Note: the PDK is modified. The flow below ran on IHP SG13G2 with a modified .lib file, in which the cells' delays, pin capacitances and power were randomly rescaled. The results are therefore not those of the original IHP SG13G2. The other PDK files (.lef, .gds, wire RC) are unchanged.

===== config.mk =====
export PLATFORM = ihp-sg13g2
export DESIGN_NAME = meteor_field_flat
export DESIGN_NICKNAME = d
export VERILOG_FILES = /design/src/rtl/meteor_pkg.sv /design/src/rtl/meteor_field_if.sv /design/src/rtl/meteor_field_lfsr16.sv /design/src/rtl/meteor_field.sv /design/src/flat_wrapper.sv
export SDC_FILE = /design/constraint.sdc
export NUM_CORES = 1
export LEC_CHECK = 0
export BUFFER_PORTS_ARGS = -buffer_cell sg13g2_buf_2
export CAP_MARGIN = 20
export CORE_MARGIN = 25
export CORE_UTILIZATION = 40
export DETAILED_ROUTE_END_ITERATION = 10
export HOLD_SLACK_MARGIN = 0.12
export LIB_FILES = /design/modified/sg13g2_stdcell_typ_1p20V_25C.lib
export MAX_ROUTING_LAYER = Metal4
export PLACE_DENSITY = 0.58
export SLEW_MARGIN = 40
export SYNTH_ARGS = -nofsm -noshare
export SYNTH_HDL_FRONTEND = slang
export SYNTH_SLANG_ARGS = --single-unit

===== constraint.sdc =====
create_clock -name frame_clk -period 4.2 [get_ports frame_clk]
set_input_delay 0 -clock frame_clk [delete_from_list [all_inputs] [get_ports frame_clk]]
set_output_delay 0 -clock frame_clk [all_outputs]
set_load 0.03 [all_outputs]

===== src/rtl/meteor_pkg.sv =====
`default_nettype none
// ============================================================================
// meteor_pkg : playfield constants, meteor slot record, spawn decode  (rev 1.0)
// ============================================================================
package meteor_pkg;

  localparam int unsigned Y_MIN        = 32;
  localparam int unsigned Y_MAX        = 473;
  localparam int unsigned X_SPAWN_BASE = 64;

  typedef struct packed {
    logic       alive;
    logic [9:0] x;
    logic [9:0] y;
    logic [9:0] size;
    logic [2:0] speed;
  } meteor_t;

  // Fresh meteor from the current LFSR word; it enters fully inside the top line.
  function automatic meteor_t spawn_meteor(input logic [15:0] l, input logic [9:0] y_min);
    meteor_t m;
    m.alive = 1'b1;
    m.size  = 10'd8 + {7'd0, l[2:0]};
    m.speed = {1'b0, l[4:3]} + 3'd1;
    m.x     = 10'(X_SPAWN_BASE) + {1'b0, l[15:7]};
    m.y     = y_min + m.size;
    return m;
  endfunction

endpackage
`default_nettype wire


===== src/rtl/meteor_field_if.sv =====
`default_nettype none
// ============================================================================
// meteor_field_if : game control in, enemy arrays and HUD signals out  (rev 1.0)
// ============================================================================
interface meteor_field_if #(
  parameter int unsigned OBJ_NUM = 4
);
  logic                    run;
  logic                    ship_die;
  logic [OBJ_NUM-1:0][9:0] enemy_x;
  logic [OBJ_NUM-1:0][9:0] enemy_y;
  logic [OBJ_NUM-1:0][9:0] enemy_size;
  logic [OBJ_NUM-1:0]      enemy_alive;
  logic                    score_tick;
  logic [7:0]              spawn_period;

  modport master (
    input  run, ship_die,
    output enemy_x, enemy_y, enemy_size, enemy_alive, score_tick, spawn_period
  );

  modport slave (
    output run, ship_die,
    input  enemy_x, enemy_y, enemy_size, enemy_alive, score_tick, spawn_period
  );
endinterface
`default_nettype wire


===== src/rtl/meteor_field_lfsr16.sv =====
`default_nettype none
// ============================================================================
// lfsr16 : 16-bit Fibonacci LFSR, x^16+x^14+x^13+x^11+1, step on en  (rev 1.0)
// ============================================================================
module lfsr16 (
  input  logic        clk,
  input  logic        Reset,
  input  logic        en,
  input  logic [15:0] seed,
  output logic [15:0] q
);
  logic [15:0] r_state;
  logic        w_feedback;

  // Right-shifting form: taps 16,14,13,11 land on bits 0,2,3,5.
  assign w_feedback = r_state[0] ^ r_state[2] ^ r_state[3] ^ r_state[5];
  assign q          = r_state;

  always_ff @(posedge clk or posedge Reset) begin
    if (Reset) begin
      r_state <= seed;
    end else if (en) begin
      r_state <= {w_feedback, r_state[15:1]};
    end
  end
endmodule
`default_nettype wire


===== src/rtl/meteor_field.sv =====
`default_nettype none
// ============================================================================
// meteor_field : spawns, moves and retires meteorite slots once per frame  (rev 1.0)
// ============================================================================
module meteor_field
  import meteor_pkg::*;
#(
  parameter int unsigned OBJ_NUM      = 4,
  parameter int unsigned SPAWN_PERIOD = 60,
  parameter int unsigned SPAWN_MIN    = 16,
  parameter int unsigned PERIOD_STEP  = 4,
  parameter int unsigned Y_MIN        = meteor_pkg::Y_MIN,
  parameter int unsigned Y_MAX        = meteor_pkg::Y_MAX,
  parameter logic [15:0] LFSR_SEED    = 16'hACE1
) (
  input  logic           frame_clk,
  input  logic           Reset,
  meteor_field_if.master bus
);
  localparam logic [7:0] c_SPAWN_PERIOD = 8'(SPAWN_PERIOD);
  localparam logic [7:0] c_SPAWN_MIN    = 8'(SPAWN_MIN);
  localparam logic [7:0] c_PERIOD_STEP  = 8'(PERIOD_STEP);
  localparam logic [9:0] c_Y_MIN        = 10'(Y_MIN);
  localparam logic [9:0] c_Y_MAX        = 10'(Y_MAX);

  meteor_t            r_slots [OBJ_NUM];
  logic [7:0]         r_spawn_cnt;
  logic [7:0]         r_spawn_period;
  logic [2:0]         r_exit_cnt;
  logic               r_score_tick;

  logic               w_active;
  logic               w_spawn_req;
  logic               w_slot_free;
  logic               w_commit;
  logic               w_wrap;
  logic [OBJ_NUM-1:0] w_grant;
  logic [OBJ_NUM-1:0] w_exit;
  logic [9:0]         w_next_y [OBJ_NUM];
  logic [7:0]         w_exit_num;
  logic [8:0]         w_exit_sum;
  logic [7:0]         w_period_dec;
  logic [7:0]         w_period_next;
  logic [7:0]         w_cnt_inc;
  logic [7:0]         w_cnt_next;
  logic [15:0]        w_lfsr;
  meteor_t            w_new;

  assign w_active    = bus.run & ~bus.ship_die;
  assign w_spawn_req = w_active & (r_spawn_cnt == r_spawn_period - 8'd1);
  assign w_commit    = w_spawn_req & w_slot_free;
  assign w_new       = spawn_meteor(w_lfsr, c_Y_MIN);

  lfsr16 u_lfsr (
    .clk   (frame_clk),
    .Reset (Reset),
    .en    (w_commit),
    .seed  (LFSR_SEED),
    .q     (w_lfsr)
  );

  // Lowest-index dead slot wins; judged on pre-edge alive so an exiting slot waits a period.
  always_comb begin : free_slot
    w_grant     = '0;
    w_slot_free = 1'b0;
    for (int i = 0; i < OBJ_NUM; i++) begin
      if (!r_slots[i].alive && !w_slot_free) begin
        w_grant[i]  = 1'b1;
        w_slot_free = 1'b1;
      end
    end
  end

  always_comb begin : motion
    w_exit     = '0;
    w_exit_num = '0;
    for (int i = 0; i < OBJ_NUM; i++) begin
      w_next_y[i] = r_slots[i].y + {7'd0, r_slots[i].speed};
      w_exit[i]   = r_slots[i].alive && (w_next_y[i] > c_Y_MAX - r_slots[i].size);
      w_exit_num  = w_exit_num + {7'd0, w_exit[i]};
    end
  end

  // Difficulty ramp: every 8th exit shortens the spawn period down to the floor.
  assign w_exit_sum    = {6'd0, r_exit_cnt} + {1'b0, w_exit_num};
  assign w_wrap        = |w_exit_sum[8:3];
  assign w_period_dec  = ({1'b0, r_spawn_period} >= ({1'b0, c_SPAWN_MIN} + {1'b0, c_PERIOD_STEP}))
                         ? r_spawn_period - c_PERIOD_STEP : c_SPAWN_MIN;
  assign w_period_next = w_wrap ? w_period_dec : r_spawn_period;
  assign w_cnt_inc     = w_spawn_req ? 8'd0 : r_spawn_cnt + 8'd1;
  assign w_cnt_next    = (w_wrap && (w_cnt_inc >= w_period_next)) ? 8'd0 : w_cnt_inc;

  always_ff @(posedge frame_clk or posedge Reset) begin
    if (Reset) begin
      for (int i = 0; i < OBJ_NUM; i++) begin
        r_slots[i] <= '0;
      end
      r_spawn_cnt    <= 8'd0;
      r_spawn_period <= c_SPAWN_PERIOD;
      r_exit_cnt     <= 3'd0;
      r_score_tick   <= 1'b0;
    end else if (bus.ship_die) begin
      for (int i = 0; i < OBJ_NUM; i++) begin
        r_slots[i].alive <= 1'b0;
      end
      r_spawn_cnt  <= 8'd0;
      r_score_tick <= 1'b0;
    end else if (bus.run) begin
      for (int i = 0; i < OBJ_NUM; i++) begin
        if (r_slots[i].alive) begin
          if (w_exit[i]) begin
            r_slots[i].alive <= 1'b0;
          end else begin
            r_slots[i].y <= w_next_y[i];
          end
        end else if (w_commit && w_grant[i]) begin
          r_slots[i] <= w_new;
        end
      end
      r_score_tick   <= |w_exit;
      r_exit_cnt     <= w_exit_sum[2:0];
      r_spawn_period <= w_period_next;
      r_spawn_cnt    <= w_cnt_next;
    end else begin
      r_score_tick <= 1'b0;
    end
  end

  generate
    for (genvar g = 0; g < OBJ_NUM; g++) begin : g_out
      assign bus.enemy_x[g]     = r_slots[g].x;
      assign bus.enemy_y[g]     = r_slots[g].y;
      assign bus.enemy_size[g]  = r_slots[g].size;
      assign bus.enemy_alive[g] = r_slots[g].alive;
    end
  endgenerate

  assign bus.score_tick   = r_score_tick;
  assign bus.spawn_period = r_spawn_period;
endmodule
`default_nettype wire


===== src/flat_wrapper.sv =====
// flat-port wrapper written by rule: the top's interface ports become plain ports
module meteor_field_flat import meteor_pkg::*;
#(
  parameter int unsigned OBJ_NUM      = 4,
  parameter int unsigned SPAWN_PERIOD = 60,
  parameter int unsigned SPAWN_MIN    = 16,
  parameter int unsigned PERIOD_STEP  = 4,
  parameter int unsigned Y_MIN        = meteor_pkg::Y_MIN,
  parameter int unsigned Y_MAX        = meteor_pkg::Y_MAX,
  parameter logic [15:0] LFSR_SEED    = 16'hACE1
)
  (frame_clk, Reset, bus_run, bus_ship_die, bus_enemy_x, bus_enemy_y, bus_enemy_size, bus_enemy_alive, bus_score_tick, bus_spawn_period);
  meteor_field_if #(.OBJ_NUM(OBJ_NUM)) bus_i ();
  input  logic frame_clk;
  input  logic Reset;
  input wire logic [$bits(bus_i.run)-1:0] bus_run;
  input wire logic [$bits(bus_i.ship_die)-1:0] bus_ship_die;
  output wire logic [$bits(bus_i.enemy_x)-1:0] bus_enemy_x;
  output wire logic [$bits(bus_i.enemy_y)-1:0] bus_enemy_y;
  output wire logic [$bits(bus_i.enemy_size)-1:0] bus_enemy_size;
  output wire logic [$bits(bus_i.enemy_alive)-1:0] bus_enemy_alive;
  output wire logic [$bits(bus_i.score_tick)-1:0] bus_score_tick;
  output wire logic [$bits(bus_i.spawn_period)-1:0] bus_spawn_period;
  assign bus_i.run = bus_run;
  assign bus_i.ship_die = bus_ship_die;
  assign bus_enemy_x = bus_i.enemy_x;
  assign bus_enemy_y = bus_i.enemy_y;
  assign bus_enemy_size = bus_i.enemy_size;
  assign bus_enemy_alive = bus_i.enemy_alive;
  assign bus_score_tick = bus_i.score_tick;
  assign bus_spawn_period = bus_i.spawn_period;
  meteor_field #(.OBJ_NUM(OBJ_NUM), .SPAWN_PERIOD(SPAWN_PERIOD), .SPAWN_MIN(SPAWN_MIN), .PERIOD_STEP(PERIOD_STEP), .Y_MIN(Y_MIN), .Y_MAX(Y_MAX), .LFSR_SEED(LFSR_SEED)) u_core (.frame_clk(frame_clk), .Reset(Reset), .bus(bus_i));
endmodule

===== ihp-sg13g2_excerpts/config.mk =====
# From ihp-sg13g2/config.mk (excerpt)
# The design's config.mk overrides what is set with ?=.
export DONT_USE_CELLS += \
sg13g2_lgcp_1 \
sg13g2_sighold \
sg13g2_slgcp_1 \
sg13g2_dfrbp_2
export IO_PLACER_V ?= Metal2
export IO_PLACER_H ?= Metal3
export CORE_MARGIN ?= 17.5
export PLACE_DENSITY ?= 0.65
export MIN_ROUTING_LAYER    ?= Metal2
export MAX_ROUTING_LAYER    ?= Metal5

===== ihp-sg13g2_excerpts/tech.lef =====
# From ihp-sg13g2/lef/sg13g2_tech.lef (excerpt)
LAYER Metal1
  TYPE ROUTING ;
  DIRECTION HORIZONTAL ;
  PITCH 0.42 ;
  WIDTH 0.16 ;
END Metal1
LAYER Metal2
  TYPE ROUTING ;
  DIRECTION VERTICAL ;
  PITCH 0.48 ;
  WIDTH 0.20 ;
END Metal2
LAYER Metal3
  TYPE ROUTING ;
  DIRECTION HORIZONTAL ;
  PITCH 0.42 ;
  WIDTH 0.20 ;
END Metal3
LAYER Metal4
  TYPE ROUTING ;
  DIRECTION VERTICAL ;
  PITCH 0.48 ;
  WIDTH 0.20 ;
END Metal4
LAYER Metal5
  TYPE ROUTING ;
  DIRECTION HORIZONTAL ;
  PITCH 0.42 ;
  WIDTH 0.20 ;
END Metal5
# From ihp-sg13g2/lef/sg13g2_stdcell.lef (excerpt)
SITE CoreSite
  CLASS CORE ;
  SIZE 0.48 BY 3.78 ;
END CoreSite

===== ihp-sg13g2_excerpts/setRC.tcl =====
# From ihp-sg13g2/setRC.tcl (excerpt)
# kohm/um and pF/um, for estimates until the routed wires are extracted.
set_layer_rc -layer Metal2 -resistance 2.53519E-03 -capacitance 1.69121E-04
set_layer_rc -layer Metal3 -resistance 1.54329E-03 -capacitance 1.82832E-04
set_layer_rc -layer Metal4 -resistance 6.31424E-04 -capacitance 1.66454E-04
set_layer_rc -layer Metal5 -resistance 6.84051E-04 -capacitance 8.57431E-05
set_wire_rc -signal -resistance 2.07259E-03 -capacitance 1.73072E-04
set_wire_rc -clock -resistance 2.48603E-03 -capacitance 1.44812E-04

===== ihp-sg13g2_excerpts/modified/cells.lib =====
/* modified .lib: these are not the original PDK's values */
/* An excerpt, not the whole library; the values are the modified ones that the flow read. Cells:
   for some kinds of gate, the type with the most instances after synthesis (run 1). It also covers
   part of the worst setup path after layout (run 1). Some of that path's arcs have their delay
   table, with only the index points near the path's slews and loads. Where several tables fit an
   arc's edges, the slowest sets its delay; tables that set no delay on this path are left out.
   Further tables are examples, with their first few index points only. Everything else is left out.
   */
/* /design/modified/sg13g2_stdcell_typ_1p20V_25C.lib (modified) */
library (sg13g2_stdcell_typ_1p20V_25C) {
  delay_model : table_lookup;
  capacitive_load_unit (1,pf);
  leakage_power_unit : "1pW";
  time_unit : "1ns";
  voltage_unit : "1V";
  nom_voltage : 1.2;
  power_lut_template (POWER_7x7ds1) {
    variable_1 : input_transition_time;
    variable_2 : total_output_net_capacitance;
  }
  lu_table_template (TIMING_DELAY_7x7ds1) {
    variable_1 : input_net_transition;
    variable_2 : total_output_net_capacitance;
  }
  power_lut_template (passive_POWER_7x1ds1) {
    variable_1 : input_transition_time;
  }
  cell (sg13g2_a21oi_1) {
    area : 9.072;
    cell_leakage_power : 191.177;
    pin (Y) {
      direction : "output";
      function : "!((A1*A2)+B1)";
    }
    pin (A1) {
      direction : "input";
      capacitance : 0.00280295;
    }
    pin (A2) {
      direction : "input";
      capacitance : 0.00283603;
    }
    pin (B1) {
      direction : "input";
      capacitance : 0.00267681;
    }
  }
  cell (sg13g2_a22oi_1) {
    area : 10.8486;
    pin (Y) {
      direction : "output";
      function : "!((A1*A2)+(B1*B2))";
      timing () {
        related_pin : "B1";
        timing_sense : negative_unate;
        timing_type : combinational;
        when : "(A1 * !A2)";
        cell_rise (TIMING_DELAY_7x7ds1) {
          index_1 ("0.0966, 0.174, 0.3294, 0.6408");
          index_2 ("0.001, 0.0234");
          values ( \
            "0.0910973, 0.234236", \
            "0.112791, 0.270019", \
            "0.142896, 0.333958", \
            "0.184039, 0.432875" \
          );
        }
      }
    }
    pin (A1) {
      direction : "input";
      capacitance : 0.00288636;
    }
    pin (A2) {
      direction : "input";
      capacitance : 0.00287899;
    }
    pin (B1) {
      direction : "input";
      capacitance : 0.00282522;
    }
    pin (B2) {
      direction : "input";
      capacitance : 0.00280431;
    }
  }
  cell (sg13g2_and2_1) {
    area : 9.072;
    cell_leakage_power : 276.596;
    pin (X) {
      direction : "output";
      function : "(A*B)";
      timing () {
        related_pin : "B";
        timing_sense : positive_unate;
        timing_type : combinational;
        cell_fall (TIMING_DELAY_7x7ds1) {
          index_1 ("0.174, 0.3294");
          index_2 ("0.001, 0.0234");
          values ( \
            "0.111193, 0.165472", \
            "0.141875, 0.199354" \
          );
        }
      }
    }
    pin (A) {
      direction : "input";
      capacitance : 0.0019832;
    }
    pin (B) {
      direction : "input";
      capacitance : 0.00197817;
    }
  }
  cell (sg13g2_buf_1) {
    area : 7.2576;
    cell_leakage_power : 214.015;
    pin (X) {
      direction : "output";
      function : "A";
      timing () {
        related_pin : "A";
        timing_sense : positive_unate;
        timing_type : combinational;
        cell_fall (TIMING_DELAY_7x7ds1) {
          index_1 ("0.0186, 0.0966");
          index_2 ("0.001, 0.0234");
          values ( \
            "0.0785205, 0.160758", \
            "0.127367, 0.211783" \
          );
        }
      }
      internal_power () {
        related_pin : "A";
        rise_power (POWER_7x7ds1) {
          index_1 ("0.0186, 0.0966");
          index_2 ("0.001, 0.0234");
          values ( \
            "0.00680016, 0.00728806", \
            "0.00647723, 0.00687714" \
          );
        }
      }
    }
    pin (A) {
      direction : "input";
      capacitance : 0.00160701;
    }
  }
  cell (sg13g2_dfrbpq_1) {
    area : 48.9888;
    cell_leakage_power : 1092.5;
    pin (Q) {
      direction : "output";
      function : "IQ";
      timing () {
        related_pin : "CLK";
        timing_sense : non_unate;
        timing_type : rising_edge;
        cell_fall (TIMING_DELAY_7x7ds1) {
          index_1 ("0.0186, 0.0966");
          index_2 ("0.001, 0.0234");
          values ( \
            "0.203656, 0.276036", \
            "0.2533, 0.325846" \
          );
        }
      }
    }
    pin (CLK) {
      direction : "input";
      capacitance : 0.00202187;
      internal_power () {
        rise_power (passive_POWER_7x1ds1) {
          index_1 ("0.0186, 0.0966");
          values ( \
            "0.0122619, 0.0118332" \
          );
        }
      }
    }
    pin (D) {
      direction : "input";
      capacitance : 0.00103632;
    }
    pin (RESET_B) {
      direction : "input";
      capacitance : 0.00371326;
    }
    ff (IQ,IQN) {
      clear : "RESET_B'";
      clocked_on : "CLK";
      next_state : "D";
    }
  }
  cell (sg13g2_inv_1) {
    area : 5.4432;
    cell_leakage_power : 108.366;
    pin (Y) {
      direction : "output";
      function : "!(A)";
      timing () {
        related_pin : "A";
        timing_sense : negative_unate;
        timing_type : combinational;
        cell_rise (TIMING_DELAY_7x7ds1) {
          index_1 ("0.0186, 0.0966");
          index_2 ("0.001, 0.0234");
          values ( \
            "0.0324922, 0.134137", \
            "0.0629368, 0.201259" \
          );
        }
      }
    }
    pin (A) {
      direction : "input";
      capacitance : 0.00249468;
    }
  }
  cell (sg13g2_mux2_1) {
    area : 18.144;
    cell_leakage_power : 541.946;
    pin (X) {
      direction : "output";
      function : "(!S*A0)+(S*A1)";
      timing () {
        related_pin : "A0";
        timing_sense : positive_unate;
        timing_type : combinational;
        cell_rise (TIMING_DELAY_7x7ds1) {
          index_1 ("0.0186, 0.0966");
          index_2 ("0.001, 0.0234");
          values ( \
            "0.108867, 0.206182", \
            "0.157805, 0.255578" \
          );
        }
      }
    }
    pin (A0) {
      direction : "input";
      capacitance : 0.00286397;
    }
    pin (A1) {
      direction : "input";
      capacitance : 0.00297115;
    }
    pin (S) {
      direction : "input";
      capacitance : 0.00520182;
    }
  }
  cell (sg13g2_nand2_1) {
    area : 7.2576;
    cell_leakage_power : 137.305;
    pin (Y) {
      direction : "output";
      function : "!(A*B)";
    }
    pin (A) {
      direction : "input";
      capacitance : 0.00300137;
    }
    pin (B) {
      direction : "input";
      capacitance : 0.00309724;
    }
  }
  cell (sg13g2_nand3_1) {
    area : 9.072;
    pin (Y) {
      direction : "output";
      function : "!(A*B*C)";
      timing () {
        related_pin : "C";
        timing_sense : negative_unate;
        timing_type : combinational;
        cell_fall (TIMING_DELAY_7x7ds1) {
          index_1 ("0.0186, 0.0966, 0.174, 0.3294");
          index_2 ("0.001, 0.0234, 0.039, 0.0648");
          values ( \
            "0.0634377, 0.213689, 0.316842, 0.487583", \
            "0.0920111, 0.248377, 0.352082, 0.522953", \
            "0.110877, 0.277703, 0.382775, 0.554025", \
            "0.136806, 0.327926, 0.439051, 0.614008" \
          );
        }
      }
    }
    pin (A) {
      direction : "input";
      capacitance : 0.00299496;
    }
    pin (B) {
      direction : "input";
      capacitance : 0.00312987;
    }
    pin (C) {
      direction : "input";
      capacitance : 0.00309834;
    }
  }
  cell (sg13g2_nor2_1) {
    area : 7.2576;
    cell_leakage_power : 164.189;
    pin (Y) {
      direction : "output";
      function : "!(A+B)";
      timing () {
        related_pin : "A";
        timing_sense : negative_unate;
        timing_type : combinational;
        cell_fall (TIMING_DELAY_7x7ds1) {
          index_1 ("0.3294, 0.6408, 1.263");
          index_2 ("0.001, 0.0234");
          values ( \
            "0.104029, 0.25446", \
            "0.136711, 0.3487", \
            "0.178351, 0.480205" \
          );
        }
      }
    }
    pin (A) {
      direction : "input";
      capacitance : 0.00270621;
    }
    pin (B) {
      direction : "input";
      capacitance : 0.00259796;
    }
  }
  cell (sg13g2_o21ai_1) {
    area : 9.072;
    cell_leakage_power : 236.817;
    pin (Y) {
      direction : "output";
      function : "!((A1+A2)*B1)";
      timing () {
        related_pin : "A1";
        timing_sense : negative_unate;
        timing_type : combinational;
        cell_fall (TIMING_DELAY_7x7ds1) {
          index_1 ("0.3294, 0.6408, 1.263");
          index_2 ("0.001, 0.0234");
          values ( \
            "0.134879, 0.308004", \
            "0.166486, 0.397434", \
            "0.201752, 0.524089" \
          );
        }
      }
      internal_power () {
        related_pin : "B1";
        rise_power (POWER_7x7ds1) {
          index_1 ("0.0186, 0.0966, 0.174");
          index_2 ("0.001, 0.0234, 0.039");
          values ( \
            "0.00271004, 0.00353186, 0.00351966", \
            "0.00246462, 0.00315416, 0.00321652", \
            "0.00270189, 0.00292268, 0.00314088" \
          );
        }
      }
    }
    pin (A1) {
      direction : "input";
      capacitance : 0.00300068;
    }
    pin (A2) {
      direction : "input";
      capacitance : 0.00297313;
    }
    pin (B1) {
      direction : "input";
      capacitance : 0.00285657;
    }
  }
  cell (sg13g2_or2_1) {
    area : 9.072;
    cell_leakage_power : 228.641;
    pin (X) {
      direction : "output";
      function : "(A+B)";
    }
    pin (A) {
      direction : "input";
      capacitance : 0.00207375;
    }
    pin (B) {
      direction : "input";
      capacitance : 0.00192958;
    }
  }
  cell (sg13g2_or4_1) {
    area : 14.5152;
    pin (X) {
      direction : "output";
      function : "(A+B+C+D)";
      timing () {
        related_pin : "D";
        timing_sense : positive_unate;
        timing_type : combinational;
        cell_fall (TIMING_DELAY_7x7ds1) {
          index_1 ("0.0186, 0.0966, 0.174");
          index_2 ("0.001, 0.0234");
          values ( \
            "0.195597, 0.31614", \
            "0.231541, 0.352576", \
            "0.264862, 0.386452" \
          );
        }
      }
    }
    pin (A) {
      direction : "input";
      capacitance : 0.00217379;
    }
    pin (B) {
      direction : "input";
      capacitance : 0.00209761;
    }
    pin (C) {
      direction : "input";
      capacitance : 0.00207009;
    }
    pin (D) {
      direction : "input";
      capacitance : 0.00200112;
    }
  }
  cell (sg13g2_tielo) {
    area : 7.2576;
    cell_leakage_power : 108.176;
    pin (L_LO) {
      direction : "output";
      function : "0";
    }
  }
  cell (sg13g2_xnor2_1) {
    area : 14.5152;
    cell_leakage_power : 255.145;
    pin (Y) {
      direction : "output";
      function : "!(A^B)";
      timing () {
        related_pin : "A";
        timing_sense : non_unate;
        timing_type : combinational;
        cell_rise (TIMING_DELAY_7x7ds1) {
          index_1 ("0.0186, 0.0966");
          index_2 ("0.001, 0.0234");
          values ( \
            "0.0543961, 0.186415", \
            "0.0819378, 0.218583" \
          );
        }
      }
    }
    pin (A) {
      direction : "input";
      capacitance : 0.00545314;
    }
    pin (B) {
      direction : "input";
      capacitance : 0.00493566;
    }
  }
}

The following results are with the modified .lib, not the original.
After elaboration in Yosys (flattened, before gate mapping)
Cells that the tools add are included.
{"block": "word_totals", "register_bits": 172, "in_bits": 4, "out_inout_bits": 133, "wordCells": 147}
{"block": "op_classes", "n_addsub": 19, "magnitude_cmp": 6, "n_eq_ne": 5, "muxes": 48, "bitwise": 11, "reduce_logical": 33}
{"operator": "2-to-1 mux 136 bit", "n": 1}
{"operator": "2-to-1 mux 34 bit", "n": 4}
{"operator": "2-to-1 mux 10 bit", "n": 12}
{"operator": "2-to-1 mux 13 bit", "n": 4}
{"operator": "2-to-1 mux 8 bit", "n": 6}
{"operator": "adder 10 x 3 -> 10 bit", "n": 4}
{"operator": "> comparator 10 bit", "n": 4}
{"operator": "subtractor 9 x 10 -> 10 bit (first input constant)", "n": 4}
{"operator": "AND reduction 4 bit", "n": 8}
{"operator": "2-to-1 mux 1 bit", "n": 21}
{"operator": "adder 8 x 1 -> 8 bit", "n": 2}
{"operator": "logical AND 1 bit", "n": 12}
{"operator": "adder 6 x 10 -> 10 bit (first input constant)", "n": 1}
{"operator": "adder 7 x 9 -> 10 bit (first input constant)", "n": 1}
{"operator": "nonzero test 2 bit", "n": 5}
{"operator": "adder 3 x 8 -> 9 bit", "n": 1}
{"operator": "adder 8 x 1 -> 8 bit (second input constant)", "n": 1}
{"operator": "== test 8 bit", "n": 1}
{"operator": ">= comparator 8 x 5 -> 1 bit (second input constant)", "n": 1}
{"operator": ">= comparator 8 bit", "n": 1}
{"operator": "!= test 2 bit (second input constant)", "n": 4}
{"operator": "subtractor 8 x 1 -> 8 bit (second input constant)", "n": 1}
{"operator": "subtractor 8 x 3 -> 8 bit (second input constant)", "n": 1}
{"operator": "OR reduction 6 bit", "n": 1}
{"operator": "9 further kinds", "n": 21}

Depth between registers and ports, before layout
Gate-level depths: netlist (run 1).
{"block": "depth", "ltp_word": 15, "mapped_depth": 21, "mapped_depth_nobuf": 14}

Least setup slack after synthesis (run 1)
Ideal clock, no wire load.
{"block": "synth_timing", "path_kind": "register to register", "from": "register u_core.r_slots, in the netlist u_core.bus.enemy_y[20]", "to": "register u_core.r_spawn_cnt[1]", "setup_ps": 157, "t_arrival_ps": 2826, "required_ps": 4043, "path_slack_ps": 1217, "stages_incl_launch_ff": 22, "n_path_buf": 7, "period_less_slack_ps": 2983, "path_cell_list": "dfrbpq_1 > buf_4 > a21o_1 > a221oi_1 > buf_4 > nor2_1 > and2_1 > buf_2 > or4_1 > a221oi_1 > buf_4 > o21ai_1 > buf_4 > a21oi_1 > nand3_1 > buf_4 > nand2_2 > nand4_1 > a22oi_1 > buf_8 > a22oi_1 > a21o_1"}
{"block": "synth_between", "elab_chain_len": 13}
{"item": "start, declared", "line_no": "meteor_field.sv:26", "text": "meteor_t r_slots [OBJ_NUM];"}
{"item": "start signal, assigned by index", "line_no": "meteor_field.sv:117", "text": "r_slots[i] <= w_new;"}
{"item": "adder 10 x 3 -> 10 bit (*)", "line_no": "meteor_field.sv:78", "text": "w_next_y[i] = r_slots[i].y + {7'd0, r_slots[i].speed};"}
{"item": "> comparator 10 bit (*)", "line_no": "meteor_field.sv:79", "text": "w_exit[i] = r_slots[i].alive && (w_next_y[i] > c_Y_MAX - r_slots[i].size);"}
{"item": "logical AND 1 bit (*)", "line_no": "meteor_field.sv:79"}
{"item": "adder 8 x 1 -> 8 bit (*) (2 in series)", "line_no": "meteor_field.sv:80", "text": "w_exit_num = w_exit_num + {7'd0, w_exit[i]};"}
{"item": "adder 3 x 8 -> 9 bit (*)", "line_no": "meteor_field.sv:85", "text": "assign w_exit_sum = {6'd0, r_exit_cnt} + {1'b0, w_exit_num};"}
{"item": "OR reduction 6 bit (*)", "line_no": "meteor_field.sv:86", "text": "assign w_wrap = |w_exit_sum[8:3];"}
{"item": "2-to-1 mux 8 bit", "line_no": "meteor_field.sv:89", "text": "assign w_period_next = w_wrap ? w_period_dec : r_spawn_period;"}
{"item": ">= comparator 8 bit", "line_no": "meteor_field.sv:91", "text": "assign w_cnt_next = (w_wrap && (w_cnt_inc >= w_period_next)) ? 8'd0 : w_cnt_inc;"}
{"item": "logical AND 1 bit (*)", "line_no": "meteor_field.sv:91"}
{"item": "2-to-1 mux 8 bit (*)", "line_no": "meteor_field.sv:91"}
{"item": "2-to-1 mux 8 bit (*)", "line_no": "meteor_field.sv:108", "text": "end else if (bus.run) begin"}
{"item": "2-to-1 mux 8 bit (*)", "line_no": "meteor_field.sv:102", "text": "end else if (bus.ship_die) begin"}
{"item": "end signal, assigned", "line_no": "meteor_field.sv:123", "text": "r_spawn_cnt <= w_cnt_next;"}
{"item": "end, declared", "line_no": "meteor_field.sv:27", "text": "logic [7:0] r_spawn_cnt;"}
Mark *: on every way between the ends. The rest lies on a longest branch, timed or not. The select of a mux whose other input is x is not followed.
A chain may end at the register's enable or synchronous reset.

Worst setup path in the final report (run 1)
{"block": "layout_timing", "from": "register u_core.r_slots, in the netlist u_core.bus.enemy_y[20]", "to": "register u_core.r_spawn_cnt[7]"}
Same word-level chain as after synthesis.

The excerpt's cells in the synthesized netlist (run 1)
{"lib_cell": "buf_1", "n": 228, "area_um2": 1654.7}
{"lib_cell": "dfrbpq_1", "n": 148, "area_um2": 7250.3}
{"lib_cell": "o21ai_1", "n": 136, "area_um2": 1233.8}
{"lib_cell": "nand2_1", "n": 133, "area_um2": 965.3}
{"lib_cell": "nor2_1", "n": 62, "area_um2": 450.0}
{"lib_cell": "inv_1", "n": 60, "area_um2": 326.6}
{"lib_cell": "a21oi_1", "n": 50, "area_um2": 453.6}
{"lib_cell": "a22oi_1", "n": 38, "area_um2": 412.2}
{"lib_cell": "mux2_1", "n": 33, "area_um2": 598.8}
{"lib_cell": "and2_1", "n": 29, "area_um2": 263.1}
{"lib_cell": "nand3_1", "n": 28, "area_um2": 254.0}
{"lib_cell": "xnor2_1", "n": 23, "area_um2": 333.8}
{"lib_cell": "or2_1", "n": 23, "area_um2": 208.7}
{"lib_cell": "or4_1", "n": 1, "area_um2": 14.5}
{"lib_cell": "tielo", "n": 1, "area_um2": 7.3}
{"lib_cell": "types not in the excerpt (19)", "n": 228, "area_um2": 2703.5}
{"lib_cell": "all cells", "n": 1221, "area_um2": 17130.1}

Slew, load and delay along the final worst setup path (run 1)
Extracted parasitics: loads include the wires, and delays are computed at the effective capacitance, not at the whole load.
{"block": "layout_launch", "path_kind": "register to register", "launch_clock_arrival_ns": 0.5159}
{"lib_cell": "dfrbpq_1", "pins": "CLK -> Q", "edge_in_out": "rise -> fall", "wire_delay_in_ns": 0.0000, "input_slew_ns": 0.0337, "load_pF": 0.0165, "cell_delay_ns": 0.2634}
{"lib_cell": "buf_1", "pins": "A -> X", "edge_in_out": "fall -> fall", "wire_delay_in_ns": 0.0001, "input_slew_ns": 0.0774, "load_pF": 0.0212, "cell_delay_ns": 0.1909}
{"lib_cell": "a21o_1", "pins": "A2 -> X", "edge_in_out": "fall -> fall", "wire_delay_in_ns": 0.0002, "input_slew_ns": 0.1108, "load_pF": 0.0075, "cell_delay_ns": 0.1610}
{"lib_cell": "a221oi_1", "pins": "B2 -> Y", "edge_in_out": "fall -> rise", "wire_delay_in_ns": 0.0000, "input_slew_ns": 0.0419, "load_pF": 0.0357, "cell_delay_ns": 0.4413}
{"lib_cell": "nor2_1", "pins": "A -> Y", "edge_in_out": "rise -> fall", "wire_delay_in_ns": 0.0008, "input_slew_ns": 0.5140, "load_pF": 0.0155, "cell_delay_ns": 0.2440}
{"lib_cell": "and2_1", "pins": "B -> X", "edge_in_out": "fall -> fall", "wire_delay_in_ns": 0.0002, "input_slew_ns": 0.1798, "load_pF": 0.0177, "cell_delay_ns": 0.1528}
{"lib_cell": "or4_1", "pins": "D -> X", "edge_in_out": "fall -> fall", "wire_delay_in_ns": 0.0002, "input_slew_ns": 0.0610, "load_pF": 0.0038, "cell_delay_ns": 0.2302}
{"lib_cell": "a221oi_1", "pins": "C1 -> Y", "edge_in_out": "fall -> rise", "wire_delay_in_ns": 0.0000, "input_slew_ns": 0.0610, "load_pF": 0.0246, "cell_delay_ns": 0.2643}
{"lib_cell": "o21ai_1", "pins": "A1 -> Y", "edge_in_out": "rise -> fall", "wire_delay_in_ns": 0.0006, "input_slew_ns": 0.3747, "load_pF": 0.0202, "cell_delay_ns": 0.2946}
{"lib_cell": "a21oi_1", "pins": "A2 -> Y", "edge_in_out": "fall -> rise", "wire_delay_in_ns": 0.0003, "input_slew_ns": 0.2187, "load_pF": 0.0119, "cell_delay_ns": 0.1892}
{"lib_cell": "nand3_1", "pins": "C -> Y", "edge_in_out": "rise -> fall", "wire_delay_in_ns": 0.0000, "input_slew_ns": 0.1428, "load_pF": 0.0217, "cell_delay_ns": 0.2529}
{"lib_cell": "a21o_1", "pins": "A2 -> X", "edge_in_out": "fall -> fall", "wire_delay_in_ns": 0.0004, "input_slew_ns": 0.2581, "load_pF": 0.0050, "cell_delay_ns": 0.1904}
{"lib_cell": "a22oi_1", "pins": "A1 -> Y", "edge_in_out": "fall -> rise", "wire_delay_in_ns": 0.0000, "input_slew_ns": 0.0377, "load_pF": 0.0122, "cell_delay_ns": 0.1323}
{"lib_cell": "nand3_1", "pins": "C -> Y", "edge_in_out": "rise -> fall", "wire_delay_in_ns": 0.0001, "input_slew_ns": 0.1434, "load_pF": 0.0268, "cell_delay_ns": 0.2883}
{"lib_cell": "a22oi_1", "pins": "B1 -> Y", "edge_in_out": "fall -> rise", "wire_delay_in_ns": 0.0003, "input_slew_ns": 0.2710, "load_pF": 0.0041, "cell_delay_ns": 0.1562}
{"lib_cell": "a21o_1", "pins": "B1 -> X", "edge_in_out": "rise -> rise", "wire_delay_in_ns": 0.0000, "input_slew_ns": 0.1179, "load_pF": 0.0023, "cell_delay_ns": 0.1006}
{"block": "layout_capture", "t_arrival_ns": 4.0717, "required_ns": 4.5628, "path_slack_ns": 0.4911}

The following results are with the modified .lib, not the original.
==> results of run 1 <==
[worst reg2reg max path, stage by stage, from the launching register on]
cell and delay (ns):
dfrbpq_1 0.26, buf_1 0.19, a21o_1 0.16, a221oi_1 0.44, nor2_1 0.24, and2_1 0.15
or4_1 0.23, a221oi_1 0.26, o21ai_1 0.30, a21oi_1 0.19, nand3_1 0.25, a21o_1 0.19
a22oi_1 0.13, nand3_1 0.29, a22oi_1 0.16, a21o_1 0.10
[synthesized netlist by cell type, drive strengths merged (7+ instances only)]
cell type / n / area share, %
nor4: 8 / 0.51
nor3: 32 / 1.8
buf: 263 / 12
dfrbpq: 148 / 42
xor2: 21 / 1.8
inv: 60 / 1.9
a21oi: 51 / 2.7
nand2: 135 / 5.8
a221oi: 21 / 1.8
nand3: 28 / 1.5
mux2: 33 / 3.5
nor2: 65 / 2.8
o21ai: 136 / 7.2
or3: 7 / 0.52
a21o: 35 / 2.6
and2: 29 / 1.5
nand2b: 21 / 1.1
nand4: 17 / 1.1
and3: 9 / 0.67
nor2b: 11 / 0.58
xnor2: 23 / 1.9
or2: 23 / 1.2
a22oi: 38 / 2.4
[placed cells by master (no fill, tap or decap), types with 24 or more instances in the layout]
cell type / n
dfrbpq_1: 148
buf_1: 69
o21ai_1: 136
buf_8: 33
buf_2: 125
tielo: 24
nand3_1: 28
a21oi_1: 50
mux2_1: 33
nand2_1: 133
and2_1: 29
inv_1: 60
nor2_1: 62
a21o_1: 35
nor3_1: 30
a22oi_1: 38
[final cells by class]
type	count	area [um^2]	share of cell area, %
Sequential cell	148	7250	39.4
Inverter	60	327	1.77
Multi-Input combinational cell	749	7450	40.5
Tie cell	24	174	0.946
Timing Repair Buffer	186	1590	8.64
Clock buffer	61	1610	8.76
[logic make-up after synthesis]
kind of cell	count (synthesis)	share of synthesized area (%)
buffers and inverters	323	14.1
XOR/XNOR	44	3.73
other	1	0.0424
multiplexers	33	3.50
AO/OA/AOI/OAI	281	16.7
AND/OR/NAND/NOR	391	19.6
flip-flops	148	42.3
[flip-flops by register name (all words and copies together) (netlist names)]
| name | count |
|---|---|
| u_core.bus.enemy_alive | 4 |
| u_core.bus.enemy_size | 16 |
| u_core.bus.enemy_x | 40 |
| u_core.bus.enemy_y | 40 |
| u_core.bus.score_tick | 1 |
| u_core.bus.spawn_period | 8 |
| u_core.r_exit_cnt | 3 |
| u_core.r_slots | 12 |
| u_core.r_spawn_cnt | 8 |
| u_core.u_lfsr.q | 16 |
[repair_timing]
item                                    CTS  global route
hold buffers                              4             0
endpoints found under the setup margin    0             0
endpoints found under the hold margin    13             0
[per-stage QoR]
step                      setup WS, ns  power (W)  cells  hold slack (ns)  utilization, %
after floorplan                  0.861    0.00225   1244            0.171               -
after global routing             0.110    0.00413   1228            0.379            43.7
after detailed placement         0.577    0.00225   1163            0.352            39.7
after global placement           0.706    0.00224   1163            0.347            39.7
final                            0.491    0.00403   1228            0.364            43.7
after CTS                        0.538    0.00405   1228            0.367            43.7
[per-layer routing]
layer	global-route usage [%]	part of all wire [%]	vias to the layer above
Metal4	0.0660	2.0	0
Metal1	-	-	4050
Metal2	16.5	51	3502
Metal5	-	0	-
Metal3	12.0	47	112
[power breakdown]
part	internal (W)	switching [W]	total [W]
combinational	0.0000491	0.0000674	0.000117
sequential	0.00210	0.00000727	0.00211
clock	0.00141	0.000400	0.00181
total	0.00356	0.000474	0.00403
[path summary, 6_finish.rpt]
path                                             start                         to  slack (ns)  depth (start not counted)
worst max-delay path            u_core.bus.enemy_y[20]      u_core.r_spawn_cnt[7]        0.49                         15
worst min-delay path            u_core.bus.enemy_x[27]     u_core.bus.enemy_x[27]        0.36                          2
worst max register to register  u_core.bus.enemy_y[20]      u_core.r_spawn_cnt[7]        0.49                         15
worst min register to register  u_core.bus.enemy_x[27]     u_core.bus.enemy_x[27]        0.36                          2
max in group asynchronous                        Reset     u_core.bus.enemy_x[24]        2.31                          7
min in group asynchronous                        Reset  u_core.bus.enemy_alive[0]        0.65                          3
==> results.py, run 1 <==
metrics = {
    "worst_setup_path": {
        "max_stage_delay_ns": 0.44,
        "slowest_stage": "a221oi_1",
        "worstPathRequired_ns": 4.56,
        "setup.worst_path.class": "reg -> reg",
        "cp_cell_sequence": "buf_1 > a21o_1 > a221oi_1 > nor2_1 > and2_1 > or4_1 > a221oi_1 > o21ai_1 > a21oi_1 > nand3_1 > a21o_1 > a22oi_1 > nand3_1 > a22oi_1 > a21o_1",
        "endpoint_kind": "flop",
        "cp_data_arrival_time_ns": 4.07,
        "critPathTopFamily": "compound AO/OA/AOI/OAI gates",
        "cpMostUsedCell": "a21o_1",
        "crit_fanout": 8,
        "startpoint_type": "flop",
        "cp.buffers_inverters": 1,
    },
    "cts": {
        "cts_resized": 0,
        "clkSinkCount": 148,
        "cts_setup_buffers": 0,
        "htree_levels": 5,
        "path_clk_slew_ns": 0.04,
        "clock-root-buffer": "buf_8",
        "clock_latency_ns": 0.52,
        "numCtsBuffers": 49,
        "cts_tree": "done",
        "clock_path_buffers": 3,
    },
    "synth": {
        "ys_seq_area_share_pct": 42.3,
        "yosys.cell_types.count": 34,
        "postSynthAreaPerCell_um2": 14.0,
        "syn_inst": 1221,
        "synth_seq_cells": 148,
        "syn_area_mm2": 0.0171,
        "synth_warnings": 1,
        "synth_ff_type": "dfrbpq_1",
    },
    "grt": {
        "grt_usage_pct": 9.72,
        "antenna_found_initial": 0,
        "grt_max_degree": 17,
        "grt_pass1_wl_um": 53700,
        "grt_pass1_vias": 7751,
        "grt_overflow": 0,
    },
    "placed_design": {
        "place.port_buffers": 112,
        "dpl-instance-area_mm2": 0.0167,
        "hpwl_um": 27600,
        "gp_congestion": 0.642,
    },
    "floorplan": {
        "tap_cells": 0,
        "top_level_ports": 137,
        "die_y_um": 257,
        "die_w_um": 257,
        "start_util_pct": 40.7,
        "num_rows": 54,
        "core_area_mm2": 0.0421,
        "dieArea_mm2": 0.0660,
    },
    "sta": {
        "finalHoldViolations": 0,
        "drv_fanout": 1,
        "relSlewSlack_pct": 78.5,
        "finClkSkew_ns": 0.0101,
        "period_share_pct": 88.3,
        "worst_pin_slew_ns": 0.538,
        "maxSlewViolCount": 0,
        "rsz0062_at_grt": "false",
        "fin_crit_ns": 3.71,
        "setup_tns_ns": 0,
        "setup_viol": 0,
        "fmax_ghz": 0.270,
    },
    "drt": {
        "drt_iter0_drc": 343,
        "post_drt_wl_per_cell_um": 28.8,
        "ant_nets": 0,
        "vias": 7664,
        "dr.pass1.iters": 4,
        "dr_wl_metal4_um": 693,
        "viasPerCell": 6.24,
        "drc": 0,
        "metal3_length_um": 16500,
        "wl_um": 35400,
        "metal2_length_um": 18200,
    },
    "final_layout": {
        "fillCellCount": 2595,
        "insertedDiodeCount": 0,
        "area_delta_synth_final_pct": 7.46,
        "postLayoutCellArea_mm2": 0.0184,
        "drive_gt1_share_pct": 14.8,
        "nets": 1222,
    },
    "power": {
        "worst_ir_drop_vdd_mv": 11.6,
        "powerDensity_mw_per_mm2": 219,
        "p_leak_nw": 2970,
    },
    "worst_hold_path": {
        "min_path_type": "reg -> reg",
    },
    "run_status": {
        "violations": "fanout limit",
        "status": "finished, violations left",
    },
    "flow_run": {
        "drv_cap": 0,
    },
}
No activity file was read; power rests on OpenSTA's default activity.
==> run 2, diff against run 1 <==
--- a/config.mk
+++ b/config.mk
@@ -13,7 +13,7 @@
 export HOLD_SLACK_MARGIN = 0.12
 export LIB_FILES = /design/modified/sg13g2_stdcell_typ_1p20V_25C.lib
 export MAX_ROUTING_LAYER = Metal4
-export PLACE_DENSITY = 0.58
+export PLACE_DENSITY = 0.61
 export SLEW_MARGIN = 40
 export SYNTH_ARGS = -nofsm -noshare
 export SYNTH_HDL_FRONTEND = slang
==> constraint.sdc (replaced) <==
create_clock -name frame_clk -period 3.1 [get_ports frame_clk]
set_input_delay 0 -clock frame_clk [delete_from_list [all_inputs] [get_ports frame_clk]]
set_output_delay 0 -clock frame_clk [all_outputs]
set_load 0.03 [all_outputs]
The following results are with the modified .lib, not the original.
==> results.py, run 2 (synthesis gave the netlist of run 1 again) <==
metrics = {
    "sta": {
        "fmax_ghz": 0.325,
        "maxSlewViolCount": 0,
        "finalHoldViolations": 0,
        "finClkSkew_ns": 0.00906,
        "period_share_pct": 99.4,
        "rsz0062_at_grt": "true",
        "fin_crit_ns": 3.08,
        "setup_viol": 0,
        "relSlewSlack_pct": 81.7,
        "drv_fanout": 1,
        "worst_pin_slew_ns": 0.458,
        "setup_tns_ns": 0,
    },
    "final_layout": {
        "drive_gt1_share_pct": 16.4,
        "nets": 1328,
        "area_delta_synth_final_pct": 12.9,
        "insertedDiodeCount": 0,
        "postLayoutCellArea_mm2": 0.0193,
        "instances_no_fill": 1334,
        "most-common-layout-cells": "buf_1, buf_2, dfrbpq_1",
        "layout_commonest_cell": "buf_1",
    },
    "drt": {
        "post_drt_wl_per_cell_um": 27.9,
        "drc": 0,
        "dr.pass1.iters": 4,
        "vias": 8179,
        "drt_iter0_drc": 424,
        "viasPerCell": 6.13,
        "ant_nets": 0,
        "wl_um": 37200,
    },
    "worst_setup_path": {
        "endpoint_kind": "flop",
        "startpoint_type": "flop",
        "r2r_end": "u_core.r_spawn_cnt[1]",
        "cp_data_arrival_time_ns": 3.45,
        "r2r_cells": 20,
        "critPathTopFamily": "compound AO/OA/AOI/OAI gates",
        "r2r_start": "u_core.r_slots[34]",
        "worstPathRequired_ns": 3.47,
        "crit_fanout": 7,
        "setup.worst_path.class": "reg -> reg",
        "cp_cell_sequence": "a21o_1 > a221oi_1 > buf_2 > buf_1 > o21ai_1 > a21oi_1 > or4_1 > a221oi_1 > buf_8 > buf_8 > nor3_2 > o21ai_1 > nand3_1 > buf_2 > a21o_1 > a22oi_1 > nand3_1 > buf_2 > a22oi_1 > a21o_1",
        "rrSetupSlack_ns": 0.02,
        "cp.buffers_inverters": 6,
        "max_stage_delay_ns": 0.26,
        "slowest_stage": "dfrbpq_2",
    },
    "grt": {
        "grt_overflow": 0,
        "grt_pass1_vias": 8142,
        "grt_max_degree": 17,
        "grt_pass1_wl_um": 56300,
        "antenna_found_initial": 0,
        "grt_usage_pct": 10.2,
    },
    "cts": {
        "path_clk_slew_ns": 0.04,
        "clock_latency_ns": 0.52,
        "clkSinkCount": 148,
        "htree_levels": 5,
        "cts_tree": "done",
        "clock-root-buffer": "buf_8",
        "clock_path_buffers": 3,
        "numCtsBuffers": 49,
    },
    "floorplan": {
        "dieArea_mm2": 0.0660,
        "tap_cells": 0,
        "die_w_um": 257,
        "top_level_ports": 137,
        "core_area_mm2": 0.0421,
        "start_util_pct": 40.7,
        "die_y_um": 257,
        "num_rows": 54,
    },
    "placed_design": {
        "hpwl_um": 28700,
        "gp_congestion": 0.644,
        "place.port_buffers": 112,
        "dpl-instance-area_mm2": 0.0173,
        "placed_cells": 1235,
    },
    "run_status": {
        "status": "finished, violations left",
        "violations": "fanout limit",
    },
    "power": {
        "comb_power_share_pct": 2.9,
        "worst_ir_drop_vdd_mv": 4.25,
        "internal_power_w": 0.00482,
        "powerDensity_mw_per_mm2": 284,
        "p_sw_w": 0.000665,
        "total_power_w": 0.00549,
        "p_leak_nw": 2880,
        "swShare_pct": 12.1,
        "p_seq_share_pct": 52.1,
        "clkPwrFrac_pct": 45.0,
    },
    "worst_hold_path": {
        "hp-start": "u_core.bus.enemy_x[39]",
        "holdPathEnd": "u_core.bus.enemy_x[39]",
        "min_path_type": "reg -> reg",
        "min_path_cells": 2,
    },
    "flow_run": {
        "drv_cap": 0,
    },
}
==> run 2: cell count changes in the layout (fill, tap and decap cells not counted), sizes merged <==
cell / before / now
buf: 243 / 349
==> run 2: layer usage <==
metal	part of all wire, %	track usage, %	vias up	wire (um)
Metal5	0	-	-	0
Metal4	2.2	0.0330	0	835
Metal3	46	12.2	160	17100
Metal2	52	17.7	3756	19300
Metal1	-	-	4263	-
==> run 2: worst reg2reg max path, stage by stage (launching register included) <==
cell and delay (ns):
dfrbpq_2 0.26, a21o_1 0.13, a221oi_1 0.07, buf_2 0.19, buf_1 0.13, o21ai_1 0.10
a21oi_1 0.09, or4_1 0.25, a221oi_1 0.13, buf_8 0.19, buf_8 0.11, nor3_2 0.04
o21ai_1 0.07, nand3_1 0.20, buf_2 0.19, a21o_1 0.13, a22oi_1 0.15, nand3_1 0.14
buf_2 0.18, a22oi_1 0.09, a21o_1 0.09
==> run 2: power by group through the flow <==
stage | Sequential, W | Combinational (W) | Clock, W
after floorplan | 0.00289 | 0.000140 | 0
after global placement | 0.00289 | 0.000150 | 0
after detailed placement | 0.00289 | 0.000152 | 0
after CTS | 0.00286 | 0.000157 | 0.00248
after global routing | 0.00286 | 0.000176 | 0.00258
final | 0.00286 | 0.000160 | 0.00247
==> run 2: repair_timing <==
item / 4_1_cts / 5_1_grt
resized for setup: 0 / 33
setup endpoints to repair: 12 / 14
pin swaps: 5 / 43
setup buffers: 10 / 24
hold buffers: 4 / 0
endpoints found under the hold margin: 14 / 0
==> run 2: how the worst max path moves through the flow <==
| stage | from | to | slack (ns) | cells past startpoint |
|---|---|---|---|---|
| after global routing | u_core.r_slots[102] | u_core.r_spawn_cnt[0] | -0.17 | 16 |
| after CTS | u_core.bus.enemy_y[1] | u_core.r_spawn_cnt[0] | 0.008 | 17 |
| after floorplan | u_core.bus.enemy_y[20] | u_core.r_spawn_cnt[1] | 0.12 | 21 |
| final | u_core.r_slots[34] | u_core.r_spawn_cnt[1] | 0.02 | 20 |
| after global placement | u_core.bus.enemy_y[1] | u_core.r_spawn_cnt[7] | -0.02 | 14 |
| after detailed placement | u_core.bus.enemy_y[21] | u_core.r_spawn_cnt[6] | -0.13 | 15 |
==> run 2: layout make-up <==
cell class | count | area, um^2
Clock buffer | 61 | 1610
Sequential cell | 148 | 7260
Multi-Input combinational cell | 749 | 7500
Timing Repair Buffer | 292 | 2450
Inverter | 60 | 330
Fill cell | 2550 | 22800
Tie cell | 24 | 174
==> run 2: per-stage QoR <==
step | utilization (%) | hold slack [ns] | setup WS, ns
after global routing | 45.9 | 0.383 | -0.174
after global placement | 41.0 | 0.346 | -0.0185
after CTS | 45.1 | 0.366 | 0.00794
after floorplan | - | 0.171 | 0.117
after detailed placement | 41.0 | 0.351 | -0.127
final | 45.9 | 0.364 | 0.0196
==> run 3, diff against run 2 <==
--- a/config.mk
+++ b/config.mk
@@ -9,11 +9,13 @@
 export CAP_MARGIN = 20
 export CORE_MARGIN = 25
 export CORE_UTILIZATION = 40
+export CTS_CLUSTER_DIAMETER = 100
 export DETAILED_ROUTE_END_ITERATION = 10
 export HOLD_SLACK_MARGIN = 0.12
 export LIB_FILES = /design/modified/sg13g2_stdcell_typ_1p20V_25C.lib
 export MAX_ROUTING_LAYER = Metal4
 export PLACE_DENSITY = 0.61
+export REMOVE_ABC_BUFFERS = 1
 export SLEW_MARGIN = 40
 export SYNTH_ARGS = -nofsm -noshare
 export SYNTH_HDL_FRONTEND = slang
The following results are with the modified .lib, not the original.
==> results.py, run 3 (synthesis gave the netlist of run 1 again) <==
metrics = {
    "run_status": {
        "status": "finished, violations left",
        "violations": "fanout limit, setup timing",
    },
    "grt": {
        "grt_overflow": 0,
        "grt_max_degree": 17,
        "grt_pass1_vias": 8110,
        "grt_usage_pct": 9.74,
        "grt_pass1_wl_um": 54400,
        "antenna_found_initial": 0,
    },
    "placed_design": {
        "hpwl_um": 27500,
        "gp_congestion": 0.655,
        "placed_cells": 1237,
        "place.port_buffers": 112,
    },
    "final_layout": {
        "nets": 1318,
        "instances_no_fill": 1324,
        "most-common-layout-cells": "buf_1, buf_2, dfrbpq_1",
        "drive_gt1_share_pct": 16.7,
        "area_delta_synth_final_pct": 12.5,
        "fillCellCount": 2568,
        "seqCellArea_mm2": 0.00726,
        "layout_commonest_cell": "buf_1",
        "insertedDiodeCount": 0,
        "multi_input_area_mm2": 0.00753,
    },
    "drt": {
        "vias": 8035,
        "post_drt_wl_per_cell_um": 26.9,
        "viasPerCell": 6.07,
        "wl_um": 35600,
        "drt_iter0_drc": 414,
        "dr.pass1.iters": 5,
        "drc": 0,
        "ant_nets": 0,
    },
    "floorplan": {
        "die_y_um": 257,
        "top_level_ports": 137,
        "core_area_mm2": 0.0421,
        "num_rows": 54,
        "die_w_um": 257,
        "tap_cells": 0,
        "dieArea_mm2": 0.0660,
        "start_util_pct": 40.7,
    },
    "power": {
        "p_leak_nw": 2880,
        "total_power_w": 0.00550,
        "powerDensity_mw_per_mm2": 285,
        "worst_ir_drop_vdd_mv": 5.34,
    },
    "worst_setup_path": {
        "r2r_cells": 19,
        "setup.worst_path.class": "reg -> reg",
        "endpoint_kind": "flop",
        "crit_fanout": 5,
        "cp_data_arrival_time_ns": 3.50,
        "worstPathRequired_ns": 3.46,
        "startpoint_type": "flop",
    },
    "sta": {
        "maxSlewViolCount": 0,
        "fin_ws_ns": -0.0393,
        "fmax_ghz": 0.319,
        "period_share_pct": 101,
        "setup_viol": 8,
        "rsz0062_at_grt": "true",
        "hold-worst-slack_ns": 0.355,
        "finClkSkew_ns": 0.0107,
        "finalHoldViolations": 0,
        "relSlewSlack_pct": 80.8,
        "drv_fanout": 1,
        "worst_pin_slew_ns": 0.482,
        "fin_crit_ns": 3.14,
    },
    "worst_hold_path": {
        "min_path_type": "reg -> reg",
        "min_path_cells": 1,
    },
    "cts": {
        "clock-root-buffer": "buf_8",
        "clkSinkCount": 148,
        "path_clk_slew_ns": 0.04,
        "numCtsBuffers": 49,
        "clock_latency_ns": 0.52,
        "htree_levels": 5,
        "cts_tree": "done",
        "clock_path_buffers": 3,
    },
    "flow_run": {
        "drv_cap": 0,
    },
}
[run 3: final timing paths]
| kind | start | end | slack (ns) |
|---|---|---|---|
| min in group asynchronous | Reset | u_core.bus.enemy_y[37] | 0.64 |
| max reg2reg | u_core.r_slots[103] | u_core.r_spawn_cnt[1] | -0.04 |
| max in group asynchronous | Reset | u_core.bus.enemy_x[31] | 1.44 |
| min reg2reg | u_core.bus.enemy_y[19] | u_core.bus.enemy_y[19] | 0.35 |
| min | u_core.bus.enemy_y[19] | u_core.bus.enemy_y[19] | 0.35 |
| max | u_core.r_slots[103] | u_core.r_spawn_cnt[1] | -0.04 |
[run 3: metrics by stage]
| stage | util [%] | setup WS, ns | TNS (ns) | area, um^2 |
|---|---|---|---|---|
| final | 45.7 | -0.0393 | -0.170 | 19300 |
| after global routing | 45.7 | -0.334 | -2.51 | 19300 |
| after CTS | 45.3 | 0.00131 | 0 | 19100 |
| after detailed placement | 41.0 | -0.129 | -0.709 | 17300 |
| after global placement | 41.0 | -0.0141 | -0.0313 | 17300 |
| after floorplan | - | -0.239 | -35.34 | 15200 |
[run 3: worst max-delay path: stages, from the launching register on]
cell and delay, ns:
dfrbpq_2 0.27, buf_8 0.13, and2_1 0.07, a221oi_1 0.03, buf_2 0.19, buf_1 0.12
o21ai_1 0.14, nand3_1 0.12, a221oi_1 0.25, o21ai_1 0.20, buf_1 0.15, nor2b_1 0.09
nor3_2 0.12, nand3_1 0.23, buf_1 0.19, a21oi_1 0.13, nor4_2 0.07, a22oi_1 0.23
a22oi_1 0.13, a21o_1 0.13
[run 3: area by class of cell]
cell class                 count  area share [%]
clock buffer                  61            8.37
inverter                      60            1.69
multi-input combinational    749            39.1
sequential                   148            37.7
tie                           24           0.904
timing repair buffer         282            12.3
[run 3: power by group]
group          internal (W)  switching, W  total (W)
clock network       0.00191      0.000569    0.00248
registers           0.00285     0.0000119    0.00286
logic             0.0000694     0.0000908   0.000160
[run 3: metal layers]
layer   vias up  wire [um]  GRT usage, %
Metal1     4227          -             -
Metal2     3662      17800          16.1
Metal3      146      16900          12.4
Metal4        0        836             0
Metal5        -          0             -
[run 3: timing repair]
item | 4_1_cts | 5_1_grt
endpoints found under the setup margin | 10 | 20
hold buffers | 4 | 0
gates resized for setup | 6 | 24
pin swaps | 11 | 29
setup buffers | 9 | 13
endpoints found under the hold margin | 18 | 0
